File: src/rtl/icache_dm.sv
// Direct-mapped, read-only instruction cache. Same-cycle hits; single-word
// refill FSM on the controller's instruction port; saturating hit/miss counters.
module icache_dm #(
  parameter int NSETS = 16
) (
  input  logic        CLK,
  input  logic        nRST,
  input  logic        imemREN,
  input  logic [31:0] imemaddr,
  output logic        ihit,
  output logic [31:0] imemload,
  input  logic        iwait,
  input  logic [31:0] iload,
  output logic        iREN,
  output logic [31:0] iaddr,
  output logic [31:0] hit_cnt,
  output logic [31:0] miss_cnt
);
  localparam int IDXW = $clog2(NSETS);
  localparam int TAGW = 30 - IDXW;

  typedef enum logic {IDLE, FETCH} state_t;

  state_t            state_q, state_d;
  logic [NSETS-1:0]  valid_q;
  logic [TAGW-1:0]   tag_q  [NSETS];
  logic [31:0]       data_q [NSETS];
  logic [29:0]       maddr_q, maddr_d;   // word address of the pending refill
  logic [31:0]       hit_cnt_q, hit_cnt_d;
  logic [31:0]       miss_cnt_q, miss_cnt_d;

  logic [IDXW-1:0]   idx, fidx;
  logic [TAGW-1:0]   atag, ftag;
  logic              hit, fill, miss;

  // byte offset is irrelevant for word fetches
  logic unused_addr_bits;
  assign unused_addr_bits = ^imemaddr[1:0];

  assign idx  = imemaddr[IDXW+1:2];
  assign atag = imemaddr[31:IDXW+2];
  assign fidx = maddr_q[IDXW-1:0];
  assign ftag = maddr_q[29:IDXW];
  assign hit  = imemREN & valid_q[idx] & (tag_q[idx] == atag);

  assign imemload = ihit ? data_q[idx] : '0;
  assign hit_cnt  = hit_cnt_q;
  assign miss_cnt = miss_cnt_q;

  // next-state and outputs; iREN/iaddr depend on registered state only
  always_comb begin
    state_d = state_q;
    maddr_d = maddr_q;
    fill    = 1'b0;
    miss    = 1'b0;
    ihit    = 1'b0;
    iREN    = 1'b0;
    iaddr   = '0;
    case (state_q)
      IDLE: begin
        ihit = hit;
        if (imemREN && !hit) begin
          miss    = 1'b1;
          maddr_d = imemaddr[31:2];
          state_d = FETCH;
        end
      end
      FETCH: begin
        iREN  = 1'b1;
        iaddr = {maddr_q, 2'b00};
        // a returning word is always good, even if the fetch was withdrawn
        if (!iwait) begin
          fill    = 1'b1;
          state_d = IDLE;
        end else if (!imemREN) begin
          state_d = IDLE;
        end
      end
      default: state_d = IDLE;
    endcase
  end

  // saturating counter next values; ihit and miss are mutually exclusive
  always_comb begin
    hit_cnt_d  = hit_cnt_q;
    miss_cnt_d = miss_cnt_q;
    if (ihit && hit_cnt_q != '1)  hit_cnt_d  = hit_cnt_q + 32'd1;
    if (miss && miss_cnt_q != '1) miss_cnt_d = miss_cnt_q + 32'd1;
  end

  // FSM, refill address and counters
  always_ff @(posedge CLK or negedge nRST) begin
    if (!nRST) begin
      state_q    <= IDLE;
      maddr_q    <= '0;
      hit_cnt_q  <= '0;
      miss_cnt_q <= '0;
    end else begin
      state_q    <= state_d;
      maddr_q    <= maddr_d;
      hit_cnt_q  <= hit_cnt_d;
      miss_cnt_q <= miss_cnt_d;
    end
  end

  // frame arrays: refill overwrites the frame at the latched index
  always_ff @(posedge CLK or negedge nRST) begin
    if (!nRST) begin
      valid_q <= '0;
      for (int i = 0; i < NSETS; i++) begin
        tag_q[i]  <= '0;
        data_q[i] <= '0;
      end
    end else if (fill) begin
      valid_q[fidx] <= 1'b1;
      tag_q[fidx]   <= ftag;
      data_q[fidx]  <= iload;
    end
  end

endmodule

File: config.mk
export PLATFORM = asap7
export DESIGN_NAME = icache_dm
export DESIGN_NICKNAME = d
export VERILOG_FILES = /design/src/rtl/icache_dm.sv
export SDC_FILE = /design/constraint.sdc
export NUM_CORES = 1
export LEC_CHECK = 0
export CORE_ASPECT_RATIO = 1.75
export CORE_MARGIN = 1
export CORE_UTILIZATION = 40
export CORNER = WC
export CTS_CLUSTER_DIAMETER = 10
export CTS_CLUSTER_SIZE = 25
export DETAILED_ROUTE_END_ITERATION = 7
export DONT_BUFFER_PORTS = 1
export SLEW_MARGIN = 25
export SYNTH_ARGS = -nofsm -noshare
export SYNTH_HDL_FRONTEND = slang
export SYNTH_SLANG_ARGS = --single-unit
File: constraint.sdc
# times in ps, capacitances in fF
create_clock -name CLK -period 975 [get_ports CLK]
set_input_delay 97.5 -clock CLK [delete_from_list [all_inputs] [get_ports CLK]]
set_output_delay 97.5 -clock CLK [all_outputs]
set_load 2 [all_outputs]
Word-level counts from Yosys, hierarchy flattened
Index checks and enable logic that the tools add are counted.

Latch bits: 0. Register bits after elaboration: 1039. Memory bits (read-only): 0. Bits in writable memories: 0. Memories: 0. Logic and storage cells: 88.

Divide/modulo/power cells: 0. Multipliers: 0. Shift operators: 0. Mux-type cells: 27. Eq/ne operators: 3. Magnitude comparators: 6. Reductions and logical operators: 7. Add/subtract/negate cells: 2. Bitwise gates (word level): 6.

Operators with widths (count): $bwmux 512 (1); $bwmux 416 (1); $mux 32 (5); $bmux 32 s4 (1); $demux 32 s4 (1); $bmux 26 s4 (1); $demux 26 s4 (1); $mux 26 (3); $add 32x1->32 const B (2); $ne 32x32->1 const B (2); $eq 26x26->1 (1); $or 16x16->16 (1); $ge 5x5->1 const B (2); $lt 4x5->1 const B (2); $mux 1 (10); $not 4->5 (2); $logic_and 1x1->1 (5); $lt 5x1->1 const B (1); $bmux 1 s4 (1); $demux 1 s4 (1); $ge 4x1->1 const B (1); $and 1x1->1 (2); $pmux 1 s2 (1); $reduce_and 2->1 (1); 2 further kinds (2).

Longest topological paths before layout
Depth after elaboration: 11. Depth in mapped cells: 15.

Least setup slack after synthesis
OpenSTA, ideal clock, no wires.

Path type: input-to-output. From: in imemaddr[3]. To: out imemload[10]. Required time: 877.5 ps. Data arrival time: 733.6 ps. Path slack: 143.9 ps. Stages: 15. Path through: BUFx3 > INVx1 > BUFx3 > BUFx3 > OA211x2 > OR3x1 > AND3x1 > OR3x1 > AO22x1 > OR5x1 > OR4x2 > INVx4 > BUFx6f > BUFx3 > OA21x2.

Word-level cells in the longest chain between the ends: 8.

Ends and longest elaborated chain: start: declaration (line 9) `input logic [31:0] imemaddr,`; $not 4->5 (not written as such) (line 44, 46); $bmux 26 s4 (line 44) `assign hit = imemREN & valid_q[idx] & (tag_q[idx] == atag);`; $mux 26 (not written as such) (2 in a row) (line 44); $eq 26x26->1 (line 44); $and 1x1->1 (line 44); $mux 1 (line 59) `case (state_q)`; $mux 32 * (line 46) `assign imemload = ihit ? data_q[idx] : '0;`; end: declaration (line 11) `output logic [31:0] imemload,`.

Every way passes the cells marked *; elsewhere a longest branch is shown, timed or not. The select of a mux whose other input is x is not followed.

Final worst setup path
From: in imemaddr[2]. To: out imemload[15].

The elaborated chain is that of the path after synthesis.

==> results.txt <==
Summed over all instances, the cell type with the most area after synthesis is DFFASRHQNx1. The first global-routing pass estimated approximately 33000 um of wire. The number of different library cells used by synthesis comes to between 40 and 50. The area growth from synthesis to layout came out at 11.2%.

For this run, the leading register cell type out of synthesis is DFFASRHQNx1. Per report_power, the clock group accounts for 22.8% of the total. The height of the die is 61.5 um. The post-route core utilization came out at about 45%. Clock tree synthesis selected as its root buffer the cell BUFx16f. The number of global-route vias before repair is approximately 50000. The clock transition at the registers of the reported paths is roughly 23 ps. The critical path's most frequent cell is BUFx24. The clock tree from TritonCTS is done. The maximum clock insertion buffer count came out at 3. The number of levels in the clock H-tree is 2. The startpoint identified for the worst register-to-register timing path is miss_cnt[4]$_DFFE_PN0P_. The required time reported for the critical path endpoint came out at approximately 880 ps. The post-layout instance count excluding filler cells is slightly above 7000. The register area share after synthesis is between 40% and 50%. The total standard cell area after synthesis is 808 um^2. The total number of vias is 59400. The sum of overflow across all layers after global routing is 0. The half-perimeter wire length of the detailed placement result came out at between 10000 and 15000 um. The total cell area at the placement stage came out at around 860 um^2. In this run the static leakage power is about 8.6 uW.

The worst-case reg-to-reg path depth came out at 10. The worst IR drop on VDD came out at 1.69 mV. The clock arrives with 15.6 ps of skew.

The worst slew margin relative to its limit is between 10% and 20%. In this run the power spent charging and discharging nets is approximately 960 uW. The flip-flop and latch count after synthesis is between 1000 and 1500. In this run the core area contains ~220 standard-cell rows.

In this run the standard cell core region covers roughly 2000 um^2. The maximum fanout along the worst path came out at a little over 70. The endpoint identified for the worst register-to-register timing path is miss_cnt[2]$_DFFE_PN0P_. The final worst hold slack is between 20 and 25 ps. The first routing iteration left about 1500 violations. Net switching is between 30% and 40% of the power. The total of endpoints with negative setup slack in the final report is 0. Global routing consumed, over all layers together, 12.0% of the routing resources. After synthesis, the share of flip-flops with an asynchronous set or reset is 100%.

The mean cell area of the mapped netlist is ~0.14 um^2. The routed design uses about 2500 um of M4 wire. The routed length on M3 is between 10000 and 15000 um. Measured along the x axis, the die boundary spans ~36 um.

The top-area cell type share of the netlist area came out at between 40% and 50%. The final layout contains 6657 nets. The count of buffers added on input and output ports is 0. The detail route stage leaves a number of antenna-violating nets equal to 0. The total routed wire length on the M2 layer came out at 7710 um.

The signal arrival time at the worst endpoint is slightly below 900 ps. The initial core utilization came out at 40.3%. The instance count of the mapped netlist is roughly 5700. Setup repair after global routing left no endpoint under its margin. The via density per instance came out at ~8.3. The power per unit of standard cell area is 3540 nW/um^2. The floorplan step defined a die boundary enclosing 2210 um^2.

The class of the tightest hold or removal check is in2async. The transition time at the pin with the least slew margin came out at ~260 ps. The kind of cell with the highest combined delay on the critical path is simple AND/OR/NAND/NOR gates. The post-route clock period utilization came out at between 90% and 100%.

The detailed-route wire length came out at 23200 um. For this run, the slowest stage of the critical path takes 90 ps. During I/O placement, the number of pins put on the boundary was just under 200. The fraction of layout instances using a drive strength above 1 is 19.2%. The total buffers and inverters traversed by the critical path is 6. The wire length per cell came out at 3.25 um. The hold violation count in the final report is 0. Entering global routing, the biggest net connects about 180 pins.

The number of warnings printed during yosys synthesis is 1. The count of antenna diodes in the layout came out at 0. The design draws about 3200 uW. The minimum clock period after layout came out at approximately 970 ps. The sink count of the clock tree is around 1000. STA classifies the critical path endpoint as a primary output. The cell at the slowest stage of the critical path is OR5x1.

After filler insertion, the fill cell instance count of the layout stands at around 9800. The post-route cell area came out at ~900 um^2. The worst setup path is of the in2out kind.

The share of total power dissipated in sequential elements is 48.8%. The routability congestion estimate from global placement is slightly below 0.6. The setup slack on the worst flop-to-flop path came out at between 70 and 80 ps. The maximum clock rate came out at ~1000 MHz. The share of power burned in combinational logic is ~28%. The worst setup path is launched from an input port.

The total internal power came out at about 2200 uW. The number of cells in the design after placement is 6944. The final max-slew violation count came out at 0. The critical path goes through BUFx24, BUFx12f, BUFx24, BUFx24, NAND2x1, OA211x2, OR3x1, AND3x1, AO21x1, XOR2x2, OR5x1, OR4x2, INVx6, BUFx12f, OA21x2.

Across the run, the number of max-cap violations was 0. The number of buffers created by CTS came out at 48. The clock network latency to the later pin of the worst-skew pair is around 130 ps. The first TritonRoute pass finished after 4 iterations. After synthesis, the cell types taking the most area are DFFASRHQNx1, AO21x1, AND3x1, OA211x2, NAND2x1. The flow ran to the end, and the final reports show no timing, DRC or antenna violations. The post-route DRC violation count came out at 0.
synth_stat cells (all sizes together) (34+ instances only):
master	number
OA211	410
AND2	150
XNOR2	63
NOR2	375
NAND2	492
OR3	150
AOI21	362
DFFASRHQN	1039
INV	487
AND3	556
OR4	34
OA21	141
AO21	702
BUF	551
registers in the layout (all words and copies together), names as in the netlist:
| signal | flops |
|---|---|
| valid_q | 16 |
| state_q | 1 |
| tag_q | 416 |
| hit_cnt | 32 |
| miss_cnt | 32 |
| maddr_q | 30 |
| data_q | 512 |
per-layer routing:
metal  track usage [%]  part of all wire (%)  up-vias
M5                1.98                   2.4        2
M7                   0                     0        -
M4                2.25                    11      283
M1                   -                     -    19900
M6                   0                0.0086        0
M3                27.0                    53     4364
M2                26.9                    33    34900
cell type report:
type | count | area [um^2] | share of cell area [%]
Sequential cell | 1039 | 394 | 43.8
Multi-Input combinational cell | 3603 | 352 | 39.2
Timing Repair Buffer | 369 | 47.5 | 5.28
Clock buffer | 52 | 21.3 | 2.37
Clock inverter | 5 | 0.496 | 0.0552
Inverter | 487 | 21.7 | 2.41
Tap cell | 548 | 16.0 | 1.78
Tie cell | 1041 | 45.5 | 5.07
stage by stage:
| step | setup WS [ps] | TNS (ps) |
|---|---|---|
| 2_1_floorplan | 144 | 0 |
| 4_1_cts | 12.4 | 0 |
| 6_report | 3.70 | 0 |
| 5_1_grt | 1.17 | 0 |
| 3_5_place_dp | -45.9 | -1671 |
| 3_3_place_gp | -17.5 | -498 |
cells in the final DEF (no fill, tap or decap), drive strengths merged, types with 141 or more instances in the layout:
| cell type | count |
|---|---|
| OR3 | 150 |
| DFFASRHQN | 1039 |
| AOI21 | 362 |
| NOR2 | 375 |
| OA21 | 141 |
| OA211 | 410 |
| AO21 | 702 |
| BUF | 421 |
| AND3 | 556 |
| AND2 | 150 |
| TIEHI | 1039 |
| NAND2 | 492 |
| INV | 492 |
kinds of logic (layout without fill, tap and decap cells):
family	count (synthesis)	in the layout	share of synthesized area, %
buf+inv	1038	913	7.69
simple gates	1828	1828	20.0
flops	1039	1039	48.7
compound gates	1705	1705	22.1
xor+xnor	70	70	1.39
other cells	2	1041	0.0108
worst max path at each step:
stage                     start           end  cells past startpoint
finish              imemaddr[2]  imemload[15]                     15
global route        imemaddr[2]  imemload[22]                     15
CTS                 imemaddr[2]   imemload[9]                     16
detailed placement  imemaddr[2]   imemload[9]                     13
global placement    imemaddr[2]   imemload[7]                     13
floorplan           imemaddr[3]  imemload[10]                     15
timing repair:
| item | CTS | global route |
|---|---|---|
| endpoints found under the hold margin | 679 | 0 |
| setup buffers | 2 | 16 |
| gates cloned | 4 | 12 |
| hold buffers | 90 | 0 |
| pin swaps | 2 | 11 |
| setup endpoints to repair | 33 | 38 |
power groups by stage:
stage                     Combinational [uW]  Clock, uW  Sequential [uW]
after global routing                     948        756             1570
after detailed placement                 856          0             1570
after global placement                   837          0             1570
after CTS                                881        729             1550
final                                    904        725             1550
after floorplan                          760          0             1550
(Power assumes the default switching activity.)
